## src/rtl/piece_ctrl.sv

```systemverilog
// piece_ctrl
// Controls the falling piece of a block-stacking game. It spawns pieces from
// an 8-bit LFSR generator, applies player commands and gravity, hard-drops,
// asks the board store to lock the piece in, and waits for the clear to
// finish. A piece that locks while the board reports overflow ends the game.
//
// Ports
//   clk, rst                      : clock, asynchronous active-high reset
//   btn_left/right/rot/down/drop  : one-cycle debounced command pulses
//   tick                          : one-cycle gravity pulse
//   el, er, eu, edrop             : board permissions for left, right,
//                                   rotate and one-row-down of the piece
//   overflow                      : board reports the piece overlaps the top
//   refresh_done                  : board store finished lock-in and clear
//   x, y                          : origin of the falling piece
//   piece_type                    : current piece type, 1..7
//   dir                           : current rotation
//   next_type                     : preview of the following piece, 1..7
//   refresh                       : one-cycle lock request to the board store
//   game_over                     : high once the game has ended

module piece_ctrl #(
   parameter int         SPAWN_X   = 3,
   parameter int         SPAWN_Y   = 0,
   parameter logic [7:0] LFSR_SEED = 8'hA5
) (
   input  logic       clk,
   input  logic       rst,
   input  logic       btn_left,
   input  logic       btn_right,
   input  logic       btn_rot,
   input  logic       btn_down,
   input  logic       btn_drop,
   input  logic       tick,
   input  logic       el,
   input  logic       er,
   input  logic       eu,
   input  logic       edrop,
   input  logic       overflow,
   input  logic       refresh_done,
   output logic [4:0] x,
   output logic [4:0] y,
   output logic [2:0] piece_type,
   output logic [1:0] dir,
   output logic [2:0] next_type,
   output logic       refresh,
   output logic       game_over
);

   typedef enum logic [2:0] {
      S_SPAWN,
      S_FALL,
      S_HARD,
      S_LOCK,
      S_WAIT_CLR,
      S_OVER
   } state_t;

   state_t     state_q, state_d;
   logic [7:0] lfsr_q, lfsr_d;
   logic [4:0] x_q, x_d;
   logic [4:0] y_q, y_d;
   logic [1:0] dir_q, dir_d;
   logic [2:0] type_q, type_d;
   logic [2:0] next_type_q, next_type_d;
   logic       refresh_q, refresh_d;
   logic       ovf_q, ovf_d;

   logic [7:0] lfsr_step;
   logic [2:0] lfsr_piece;

   // Fibonacci LFSR with taps 8,6,5,4 (bits 7,5,4,3), shifting toward the MSB.
   // The generator never yields type 0, so a zero candidate is folded onto 1.
   always_comb begin
      lfsr_step  = {lfsr_q[6:0], lfsr_q[7] ^ lfsr_q[5] ^ lfsr_q[4] ^ lfsr_q[3]};
      lfsr_piece = (lfsr_step[2:0] == 3'd0) ? 3'd1 : lfsr_step[2:0];
   end

   // Next-state and datapath. Everything holds by default; refresh is a
   // single-cycle pulse so it defaults low and is raised only from LOCK.
   always_comb begin
      state_d     = state_q;
      lfsr_d      = lfsr_q;
      x_d         = x_q;
      y_d         = y_q;
      dir_d       = dir_q;
      type_d      = type_q;
      next_type_d = next_type_q;
      refresh_d   = 1'b0;
      ovf_d       = ovf_q;

      case (state_q)
         S_SPAWN: begin
            x_d         = 5'(SPAWN_X);
            y_d         = 5'(SPAWN_Y);
            dir_d       = 2'd0;
            type_d      = next_type_q;
            lfsr_d      = lfsr_step;
            next_type_d = lfsr_piece;
            state_d     = S_FALL;
         end

         // One command per cycle; the if/else chain encodes the priority and
         // silently drops any lower-priority pulse arriving alongside.
         S_FALL: begin
            if (btn_drop) begin
               state_d = S_HARD;
            end else if (btn_rot) begin
               if (eu) begin
                  dir_d = dir_q + 2'd1;
               end
            end else if (btn_left) begin
               if (el) begin
                  x_d = x_q - 5'd1;
               end
            end else if (btn_right) begin
               if (er) begin
                  x_d = x_q + 5'd1;
               end
            end else if (btn_down || tick) begin
               if (edrop) begin
                  y_d = y_q + 5'd1;
               end else begin
                  state_d = S_LOCK;
               end
            end
         end

         S_HARD: begin
            if (edrop) begin
               y_d = y_q + 5'd1;
            end else begin
               state_d = S_LOCK;
            end
         end

         // Overflow is captured here because the board flags are only valid
         // for the piece position that is being locked in.
         S_LOCK: begin
            refresh_d = 1'b1;
            ovf_d     = overflow;
            state_d   = S_WAIT_CLR;
         end

         S_WAIT_CLR: begin
            if (refresh_done) begin
               state_d = ovf_q ? S_OVER : S_SPAWN;
            end
         end

         S_OVER: begin
            state_d = S_OVER;
         end

         default: begin
            state_d = S_SPAWN;
         end
      endcase
   end

   // State and datapath registers with asynchronous reset to the spawn point.
   always_ff @(posedge clk or posedge rst) begin
      if (rst) begin
         state_q     <= S_SPAWN;
         lfsr_q      <= LFSR_SEED;
         x_q         <= 5'(SPAWN_X);
         y_q         <= 5'(SPAWN_Y);
         dir_q       <= 2'd0;
         type_q      <= 3'd1;
         next_type_q <= 3'd1;
         refresh_q   <= 1'b0;
         ovf_q       <= 1'b0;
      end else begin
         state_q     <= state_d;
         lfsr_q      <= lfsr_d;
         x_q         <= x_d;
         y_q         <= y_d;
         dir_q       <= dir_d;
         type_q      <= type_d;
         next_type_q <= next_type_d;
         refresh_q   <= refresh_d;
         ovf_q       <= ovf_d;
      end
   end

   assign x          = x_q;
   assign y          = y_q;
   assign piece_type = type_q;
   assign dir        = dir_q;
   assign next_type  = next_type_q;
   assign refresh    = refresh_q;
   assign game_over  = (state_q == S_OVER);

endmodule

```

## config.mk

```make
export PLATFORM = asap7
export DESIGN_NAME = piece_ctrl
export DESIGN_NICKNAME = d
export VERILOG_FILES = /design/src/rtl/piece_ctrl.sv
export SDC_FILE = /design/constraint.sdc
export NUM_CORES = 1
export LEC_CHECK = 0
export BUFFER_PORTS_ARGS = -buffer_cell BUFx2_ASAP7_75t_R
export CORE_MARGIN = 1
export CORE_UTILIZATION = 50
export CORNER = TC
export DETAILED_ROUTE_END_ITERATION = 7
export PLACE_DENSITY = 0.74
export SKIP_CTS_REPAIR_TIMING = 1
export SLEW_MARGIN = 0
export SYNTH_ARGS = -nofsm -noshare
export SYNTH_HDL_FRONTEND = slang
export SYNTH_SLANG_ARGS = --single-unit
```

## constraint.sdc

```tcl
# times in ps, capacitances in fF
create_clock -name clk -period 330 [get_ports clk]
set_input_delay 33 -clock clk [delete_from_list [all_inputs] [get_ports clk]]
set_output_delay 33 -clock clk [all_outputs]
set_load 1 [all_outputs]
```

; ---- Word-level counts from Yosys, hierarchy flattened
; Cells that the tools add are included.
[totals]
out_inout_bits = 20
regBits = 31
memories = 0
word_cells = 74
latch_bits = 0
in_bits = 14
ramBits = 0
rom_bits = 0
[op_classes]
n_eq_ne = 20
multipliers = 0
order_cmp = 0
n_mux = 29
div = 0
n_shift = 0
n_addsub = 4
bitwise_logic = 3
n_reduce_logical = 9
[op_table]
columns = operator, n
row1 = 5-bit 2-to-1 mux, 12
row2 = 3-bit 2-to-1 mux, 9
row3 = "3-bit inequality test, second input constant", 7
row4 = 3-bit case mux with 6 select lines, 1
row5 = "2-bit inequality test, second input constant", 8
row6 = 5-bit case mux with 3 select lines, 1
row7 = 6-bit AND reduction, 2
row8 = "5-bit by 1-bit adder with 5-bit output, second input constant", 2
row9 = 5-bit case mux with 2 select lines, 1
row10 = "3-bit by 2-bit == test with 1-bit output, second input constant", 2
row11 = "3-bit == test, second input constant", 2
row12 = 3-bit zero test, 2
row13 = 2-bit 2-to-1 mux, 3
row14 = 5-bit AND reduction, 1
row15 = "5-bit by 1-bit subtractor with 5-bit output, second input constant", 1
row16 = 2-bit case mux with 2 select lines, 1
row17 = 4-bit AND reduction, 1
row18 = "3-bit by 1-bit == test with 1-bit output, second input constant", 1
row19 = 3-bit nonzero test, 1
row20 = 1-bit bitwise XOR, 3
row21 = "2-bit by 1-bit adder with 2-bit output, second input constant", 1
row22 = 2-bit nonzero test, 1
row23 = 1-bit logical OR, 1
row24 = 1-bit 2-to-1 mux, 1

; ---- Longest topological paths before layout
; Gate-level depths: netlist (run 1).
[depth]
word_depth = 8
ltp_mapped = 7
ltp_nobuf = 7

; ---- Least setup slack after synthesis (run 1)
; Ideal clock, no wire load.
[synth_timing]
path_kind = flip-flop to flip-flop
startpoint = reg x_q[0], in the netlist x[0]
endpoint = reg x_q[4], in the netlist x[4]
path_stages_with_launch = 8
path_slack_ps = 72.5
arrival_ps = 238.4
synth_period_minus_slack_ps = 257.5
setup_ps = 19.1
path_cell_list = DFFASRHQNx1 -> INVx1 -> FAx1 -> AND4x2 -> AO21x1 -> OR2x2 -> AOI21x1 -> AO21x1
[synth_via]
elab_chain_cells = 7
[synth_rtl]
columns = element, line_no
row1 = start: declaration, 61  ; logic [4:0] x_q, x_d;
row2 = start signal: assignment, 166  ; x_q <= 5'(SPAWN_X);
row3 = 5-bit by 1-bit adder with 5-bit output, 118  ; x_d = x_q + 5'd1;
row4 = 5-bit 2-to-1 mux, 117  ; if (er) begin
row5 = 5-bit 2-to-1 mux, 116  ; end else if (btn_right) begin
row6 = 5-bit 2-to-1 mux (*), 112  ; end else if (btn_left) begin
row7 = 5-bit 2-to-1 mux (*), 108  ; end else if (btn_rot) begin
row8 = 5-bit 2-to-1 mux (*), 106  ; if (btn_drop) begin
row9 = 5-bit case mux with 2 select lines (*), 92  ; case (state_q)
; Every way passes the cells marked *; elsewhere a longest branch is shown, timed or not. The select of a mux whose other input is x is not followed.
; A chain may end at the register's enable or synchronous reset.

; ---- Final worst setup path (run 1)
[layout_timing]
startpoint = reg state_q[1]
endpoint = reg x_q[3], in the netlist x[3]
[layout_via]
elab_chain_cells = 3
[layout_rtl]
columns = element, line_no
row1 = start: declaration, 59  ; state_t state_q, state_d;
row2 = start signal: assignment, 174  ; state_q <= state_d;
row3 = 3-bit by 1-bit == test with 1-bit output / 3-bit zero test (equally long branches), 92
row4 = 3-bit inequality test (no source line) (tied with other cells), n/a
row5 = 6-bit AND reduction (no source line), n/a
; Several ways; a longest one is shown, not always the timed one.

==> metrics.yaml, run 1 <==
run_status:
  outcome: "completed"
placed_design:
  dp.cells: 284
  place_worst_setup_slack_ps: 54.1
  place.gp.congestion: 0.502
  io_buffers: 33
  dp_hpwl_um: 327
clocking:
  clk_pin_slew_ps: 28
  clk_latency_ps: 49
  cts_buffers: 5
  htree_levels: 2
  clock-root-buffer: "BUFx2"
  clk_path_buf_depth: 2
  cts_tree: "built"
  cts_sinks: 29
die:
  rows: 25
  dieArea_um2: 81.5
  die_w_um: 9.03
  start_util_pct: 52.5
  core_um2: 47.0
  die_h_um: 9.03
  io_pins: 34
critical_path:
  end_kind: "register"
  arrival_ps: 311
  critPathKind: "reg2reg"
  regToRegStartpoint: "state_q[1]"
  crit_path_max_fanout: 14
  startpoint_type: "register"
  r2r_setup_slack_ps: 51
  cp_data_required_time_ps: 362
  reg2reg_to: "x[3]"
  worstRegToRegCells: 5
logic_synthesis:
  synth_top_area_cell: "DFFASRHQNx1"
  ys_types: 31
  ys_top_cells_by_area: "DFFASRHQNx1, AOI21x1, OA21x2, INVx1, AND2x2"
  ys_ff_latch: 29
  yosys_warnings: 1
  syn_area_um2: 24.7
  syn_area_per_cell_um2: 0.138
  yosysSeqAreaShare_pct: 44.5
  yosysTopAreaCellShare_pct: 44.5
  syn-instance-count: 179
global_route:
  grt_first_pass_wirelength_um: 719
  grt_pass1_vias: 1673
  grt_max_degree: 30
  grt_overflow_total: 0
  track_usage_pct: 6.99
final_layout:
  drive_gt1_share_pct: 35.5
  final_cell_mix: "BUFx2, INVx1, DFFASRHQNx1, TIEHIx1, OA21x2"
  nNetsFinal: 256
  layoutNonFillerInstCount: 292
  area_delta_synth_final_pct: 21.7
  antenna-diode-count: 0
  final_common_cell: "BUFx2"
  post-route-util_pct: 63.9
timing:
  period_needed_ps: 279
  finalSetupTns_ps: 0
  whs_ps: 11.8
  finalHoldViolations: 0
  setup_slack_ps: 51.1
  rsz0062_at_grt: "no"
  fin_crit_sh_pct: 84.5
  final.setup_skew_ps: 4.04
  setup_violations: 0
  tightest_slew_ps: 102
  finalMaxSlewViolations: 0
  relSlewSlack_pct: 68.1
  max_freq_ghz: 3.59
route:
  drc: 0
  wl_per_cell_um: 1.46
  drt_first_pass_iters: 2
  ant_nets: 0
  vias: 1748
  drt-initial-drc-count: 6
  post_drt_via_cell_ratio: 5.99
  wirelength_um: 427
min_path:
  min_path_type: "in2async"
job:
  maxCapViolCount: 0
pwr:
  power_density_nw_per_um2: 17700
  ir_worst_vdd_mv: 3.58
  power_leakage_nw: 21.5
area by class of cell:
| class | count | area [um^2] |
|---|---|---|
| Timing Repair Buffer | 35 | 2.58 |
| Tie cell | 29 | 1.27 |
| Sequential cell | 29 | 11.0 |
| Fill cell | 269 | 17.0 |
| Inverter | 31 | 1.39 |
| Multi-Input combinational cell | 110 | 11.5 |
| Clock buffer | 8 | 0.846 |
| Tap cell | 50 | 1.46 |
worst max-delay path by stage:
stage | startpoint | end | slack [ps] | cells after the start
finish | state_q[1] | x[3] | 51 | 5
global route | state_q[1] | x[3] | 41 | 5
CTS | state_q[1] | x[3] | 51 | 5
detailed placement | state_q[1] | x[3] | 54 | 5
global placement | state_q[1] | x[3] | 59 | 5
floorplan | x[0] | x[4] | 72 | 7
report_power, final:
group	total (mW)	internal [mW]	switching (mW)
Combinational	0.253	0.131	0.122
Sequential	0.201	0.150	0.0504
Clock	0.0788	0.0436	0.0352
Total	0.532	0.325	0.208
state kept, by name, indices dropped and copies added (netlist names), 2 cells and up:
register,flops
x,5
state_q,3
piece_type,3
next_type,2
lfsr_q,7
y,5
dir,2
stage by stage:
stage	area, um^2	power [mW]
after global routing	30.0	0.552
after floorplan	25.9	0.420
after global placement	29.2	0.454
final	30.0	0.532
after detailed placement	29.2	0.456
after CTS	30.0	0.534
synthesized netlist by cell type:
cell and count:
OA222x2 1, OA211x2 3, OA21x2 13, AND4x2 4, FAx1 1, AND2x2 12, BUFx3 2, NOR2x1 7
AOI22x1 2, AO21x1 8, AO221x1 1, OR4x1 1, AND4x1 2, AO22x1 2, TIEHIx1 1, OR5x1 1
BUFx2 4, INVx1 30, INVx3 1, AOI21x1 12, AND5x1 1, OR3x1 9, OR2x2 2, AND3x1 7
NAND2x2 1, OAI21x1 3, XNOR2x2 5, XOR2x2 1, NAND2x1 11, BUFx6f 2, DFFASRHQNx1 29
worst max-delay path, cell delays in order (launching register included):
cell	delay, ps
DFFASRHQNx1	103
AND2x2	44
NAND2x2	32
OAI21x1	29
INVx1	24
AO22x1	28
layer usage:
| metal | global-route usage [%] | up-vias | wire (um) |
|---|---|---|---|
| M6 | 0 | 0 | 0 |
| M2 | 16.0 | 949 | 170 |
| M7 | 0 | - | 0 |
| M4 | 2.81 | 21 | 40 |
| M1 | - | 682 | - |
| M3 | 13.2 | 96 | 204 |
| M5 | 2.29 | 0 | 12 |
cell families (layout without fill, tap and decap cells):
kind of cell               after synthesis  after routing  share of synthesized area [%]
adders and majority gates                1              1                          0.826
xor gates and xnor gates                 6              6                           3.90
buffers and inverters                   39             74                           8.68
AOI/OAI and AO/OA                       45             45                           20.2
DFF                                     29             29                           44.5
and+or+nand+nor                         58             58                           21.7
other                                    1             29                          0.177
Note: power is estimated with default switching activity, not from simulation.
==> run 2: changes to the inputs <==
clock period = 260 ps   (was 330 ps; I/O delays follow)
==> run 2 against run 1 <==
Via count is 4.6% higher. Die area unchanged. Setup slack worse by 42 ps. Global-route usage down 0.17 points. Sequential power increased by 20%. Clock-buffer cell count is the same. Register-to-register slack worse by 42 ps. Critical path type unchanged. Largest cell class unchanged. Largest power group unchanged. Highest routed layer unchanged.
==> metrics.yaml, run 2 (same netlist as run 1, synthesis figures left out) <==
run_status:
  outcome: "completed"
critical_path:
  end_kind: "register"
  startpoint_type: "register"
  crit_path_max_fanout: 3  # -11
  arrival_ps: 286  # -26 ps
  cp_data_required_time_ps: 294  # -68 ps
  critPathKind: "reg2reg"
clocking:
  cts_tree: "built"
  cts_sinks: 29  # unchanged
  cts_buffers: 5  # unchanged
  clock-root-buffer: "BUFx2"
  clk_latency_ps: 50  # about the same
  htree_levels: 2  # unchanged
  clk_pin_slew_ps: 30  # +2 ps
  clk_path_buf_depth: 2  # unchanged
timing:
  tightest_slew_ps: 98.1  # -3.96 ps
  max_freq_ghz: 3.98  # +11%
  fin_crit_sh_pct: 96.7  # +12 points
  setup_violations: 0  # unchanged
  finalHoldViolations: 0  # unchanged
  period_needed_ps: 251  # -27.5 ps
  final.setup_skew_ps: 4.01  # -0.0324 ps
  relSlewSlack_pct: 69.4  # +1.2 points
  setup_slack_ps: 8.58  # -42.5 ps
  finalMaxSlewViolations: 0  # unchanged
  finalSetupTns_ps: 0  # unchanged
final_layout:
  largest_register_ffs: 7  # unchanged
  top_register: "lfsr_q"
  finish.instance_area_um2: 30.9  # +3.0%
  final_cell_mix: "BUFx2, INVx1, DFFASRHQNx1, TIEHIx1, OA21x2"
  area_delta_synth_final_pct: 25.3
  ff_latch_area_um2: 11.0  # unchanged
  multi_input_area_um2: 11.5  # unchanged
  nFillCells: 266  # -1.1%
  layoutNonFillerInstCount: 302  # +3.4%
  antenna-diode-count: 0  # unchanged
  nNetsFinal: 266  # +3.9%
  final_common_cell: "BUFx2"
  drive_gt1_share_pct: 38.1  # +2.6 points
placed_design:
  dp.cells: 291  # +2.5%
  placed_area_um2: 29.8  # +2.1%
  place_worst_setup_slack_ps: 4.25  # -49.8 ps
  dp_hpwl_um: 320  # -2.3%
  io_buffers: 33  # unchanged
  place.gp.congestion: 0.494  # -1.5%
route:
  drt_first_pass_iters: 3  # +1
  post_drt_via_cell_ratio: 6.06  # +1.2%
  wl_per_cell_um: 1.41  # -3.3%
  ant_nets: 0  # unchanged
  drc: 0  # unchanged
  drt-initial-drc-count: 36  # +30
  wirelength_um: 427  # unchanged
  vias: 1829  # +4.6%
pwr:
  p_switching_mw: 0.269  # +30%
  clkPwrFrac_pct: 14.4  # -0.4 points
  p_int_mw: 0.435  # +34%
  switching_share_pct: 38.2  # -0.81 points
  power_density_nw_per_um2: 22800  # +29%
  ir_worst_vdd_mv: 5.11  # +43%
  p_comb_share_pct: 51.5  # +4.0 points
  power_leakage_nw: 22.9  # +6.5%
  seqPwrFrac_pct: 34.2  # -3.5 points
global_route:
  grt_overflow_total: 0  # unchanged
  grt_first_pass_wirelength_um: 694  # -3.5%
  grt_pass1_vias: 1673  # unchanged
  grt_max_degree: 30  # unchanged
  track_usage_pct: 6.82  # -0.17 points
job:
  maxCapViolCount: 0  # unchanged
min_path:
  min_path_type: "in2async"
die:
  die_w_um: 9.03  # unchanged
  dieArea_um2: 81.5  # unchanged
  io_pins: 34  # unchanged
  core_um2: 47.0  # unchanged
  start_util_pct: 52.5  # unchanged
  rows: 25  # unchanged
  die_h_um: 9.03  # unchanged
[run 2: through the flow]
| step | hold slack (ps) | util (%) | power [mW] |
|---|---|---|---|
| 3_3_place_gp | 56.9 | 63.4 | 0.596 |
| 6_report | 6.17 | 65.8 | 0.705 |
| 2_1_floorplan | 45.5 | - | 0.533 |
| 3_5_place_dp | 57.2 | 63.4 | 0.599 |
| 5_1_grt | 7.62 | 65.8 | 0.730 |
| 4_1_cts | 7.02 | 65.2 | 0.698 |
[run 2: critical path, stage by stage (launching register included)]
cell         delay [ps]
DFFASRHQNx1          66
INVx1                24
FAx1                 34
AND4x2               31
AO21x1               25
OR2x2                25
AOI21x1              11
AO21x1               19
[run 2: worst paths after layout]
path	start	endpoint	slack (ps)	cells past startpoint
setup reg to reg	x[0]	x[4]	9	7
max in group asynchronous	rst	piece_type[0]	197	3
hold reg to reg	lfsr_q[2]	lfsr_q[2]	56	1
hold / removal	rst	x[4]	6	3
min in group clk	overflow	ovf_q	23	3
setup / recovery	x[0]	x[4]	9	7
[run 2: per-layer routing]
metal	wire, um	vias up	part of all wire (%)	global-route usage [%]
M1	-	702	-	-
M2	163	1003	38	14.9
M3	213	103	50	13.4
M4	36	21	8.4	3.02
M5	13	0	3.0	2.02
M6	0	0	0	0
M7	0	-	0	0
[run 2: cell type report]
class,count,share of cell area (%)
Clock buffer,8,2.73
Inverter,31,4.48
Multi-Input combinational cell,110,37.2
Sequential cell,29,35.5
Tap cell,50,4.71
Tie cell,29,4.10
Timing Repair Buffer,45,11.2
[run 2: power groups by stage]
stage	clock [mW]	sequential, mW	combinational [mW]
2_1_floorplan	0	0.238	0.295
3_3_place_gp	0	0.246	0.350
3_5_place_dp	0	0.247	0.352
4_1_cts	0.102	0.243	0.353
5_1_grt	0.105	0.244	0.380
6_report	0.101	0.241	0.363
==> run 3: changes to the inputs <==
CORE_ASPECT_RATIO = 1.2   (was not set)
==> run 3 against run 2 <==
Highest routed layer unchanged. First-iteration DRC count shrank 50%. Largest cell class unchanged. Worst hold slack got worse by 3.4 ps. Global-route usage is 0.24 points lower. Register-to-register slack about the same.
==> metrics.yaml, run 3 (same netlist as run 1, synthesis figures left out) <==
min_path:
  min_path_type: "in2async"
critical_path:
  crit_path_max_fanout: 9  # +6
  r2r_setup_slack_ps: 8  # about the same
  critPathKind: "reg2reg"
  cp_data_required_time_ps: 294  # about the same
  reg2reg_to: "y[4]"
  end_kind: "register"
  worstRegToRegCells: 5  # -2
  arrival_ps: 286  # about the same
  regToRegStartpoint: "state_q[1]"
  startpoint_type: "register"
clocking:
  clk_pin_slew_ps: 29  # about the same
  clk_latency_ps: 49  # about the same
  cts_tree: "built"
  cts_buffers: 5  # unchanged
  clock-root-buffer: "BUFx2"
  htree_levels: 2  # unchanged
  clk_path_buf_depth: 2  # unchanged
  cts_sinks: 29  # unchanged
pwr:
  clkPwrFrac_pct: 15.1  # +0.7 points
  p_switching_mw: 0.265  # -1.7%
  power_density_nw_per_um2: 22500  # -1.2%
  power_leakage_nw: 22.8  # -0.40%
  switching_share_pct: 37.9  # -0.32 points
  seqPwrFrac_pct: 34.6  # +0.4 points
  ir_worst_vdd_mv: 4.38  # -14%
  p_comb_share_pct: 50.2  # -1.3 points
  p_int_mw: 0.434  # -0.36%
route:
  post_drt_via_cell_ratio: 5.83  # -3.8%
  wirelength_um: 414  # -3.0%
  ant_nets: 0  # unchanged
  drc: 0  # unchanged
  drt_first_pass_iters: 2  # -1
  vias: 1783  # -2.5%
  wl_m2_um: 147  # -9.8%
  m4WireLength_um: 30  # -17%
  drt-initial-drc-count: 18  # -50%
  wl_per_cell_um: 1.35  # -4.3%
  wl_m3_um: 215  # +0.94%
final_layout:
  largest_register_ffs: 7  # unchanged
  top_register: "lfsr_q"
  antenna-diode-count: 0  # unchanged
  finish.instance_area_um2: 31.0  # +0.33%
  nFillCells: 272  # +2.3%
  area_delta_synth_final_pct: 25.7
  final_common_cell: "BUFx2"
  layoutNonFillerInstCount: 306  # +1.3%
  drive_gt1_share_pct: 37.6  # -0.50 points
  final_cell_mix: "BUFx2, INVx1, DFFASRHQNx1, TIEHIx1, OA21x2"
  post-route-util_pct: 64.4  # -1.4 points
  nNetsFinal: 264  # -0.75%
die:
  io_pins: 34  # unchanged
  dieArea_um2: 81.6  # +0.13%
  die_h_um: 9.70  # +7.4%
  core_um2: 48.2  # +2.4%
  start_util_pct: 51.3  # -1.3 points
  die_w_um: 8.42  # -6.8%
  rows: 28  # +12%
timing:
  max_freq_ghz: 3.97  # -0.14%
  finalHoldViolations: 0  # unchanged
  tightest_slew_ps: 94.1  # -3.92 ps
  period_needed_ps: 252  # +0.346 ps
  relSlewSlack_pct: 70.6  # +1.2 points
  setup_slack_ps: 8.24  # -0.346 ps
  fin_crit_sh_pct: 96.8  # +0.13 points
  finalMaxSlewViolations: 0  # unchanged
  finalSetupTns_ps: 0  # unchanged
  final.setup_skew_ps: 4.04  # +0.0301 ps
  setup_violations: 0  # unchanged
placed_design:
  placed_area_um2: 30.0  # +0.49%
  dp.cells: 296  # +1.7%
  dp_hpwl_um: 317  # -0.97%
  place_worst_setup_slack_ps: 9.27  # +5.02 ps
  place.gp.congestion: 0.549  # +11%
  io_buffers: 33  # unchanged
global_route:
  grt_first_pass_wirelength_um: 698  # +0.58%
  grt_pass1_vias: 1708  # +2.1%
  grt_max_degree: 23  # -23%
  gr-usage-m4_pct: 2.76  # -0.26 points
  use_m3_pct: 13.4  # +0.028 points
  m2_usage_pct: 13.5  # -1.4 points
  top_usage_layer: "M2"
  track_usage_pct: 6.57  # -0.24 points
  grt_overflow_total: 0  # unchanged
run_status:
  outcome: "completed"
job:
  maxCapViolCount: 0  # unchanged
[run 3: layout make-up]
cell class / instances / area, um^2 / area share [%]
repair buffers: 43 / 3.32 / 10.7
flip-flops and latches: 29 / 11.0 / 35.4
well taps: 56 / 1.63 / 5.26
clock buffers: 8 / 0.919 / 2.96
tie cells: 29 / 1.27 / 4.09
inverters: 31 / 1.39 / 4.46
multi-input cells: 110 / 11.5 / 37.1
[run 3: worst max path at each step]
stage / startpoint / end / cells after the start
floorplan: x[0] / x[4] / 7
global placement: state_q[1] / y[4] / 5
detailed placement: state_q[1] / y[4] / 5
CTS: x[0] / x[4] / 7
global route: state_q[2] / game_over / 4
finish: state_q[1] / y[4] / 5
[run 3: metal layers]
| layer | up-vias | part of all wire [%] |
|---|---|---|
| M1 | 698 | - |
| M2 | 970 | 36 |
| M3 | 88 | 52 |
| M4 | 27 | 7.2 |
| M5 | 0 | 4.8 |
| M6 | 0 | 0 |
| M7 | - | 0 |
[run 3: power groups by stage]
| stage | registers [mW] | logic [mW] | clock network, mW |
|---|---|---|---|
| 2_1_floorplan | 0.238 | 0.295 | 0 |
| 3_3_place_gp | 0.246 | 0.346 | 0 |
| 3_5_place_dp | 0.247 | 0.348 | 0 |
| 4_1_cts | 0.242 | 0.349 | 0.107 |
| 5_1_grt | 0.245 | 0.369 | 0.111 |
| 6_report | 0.242 | 0.351 | 0.106 |
[run 3: metrics by stage]
step | power [mW] | hold slack [ps]
finish | 0.699 | 2.78
global route | 0.726 | 1.67
CTS | 0.699 | -14.0
detailed placement | 0.595 | 45.8
global placement | 0.592 | 45.1
floorplan | 0.533 | 45.5
[run 3: critical path: stages, from the launching register on]
cell and delay [ps]:
DFFASRHQNx1 85, INVx1 27, AND2x2 27, OA21x2 33, AND5x1 44, OR3x1 18
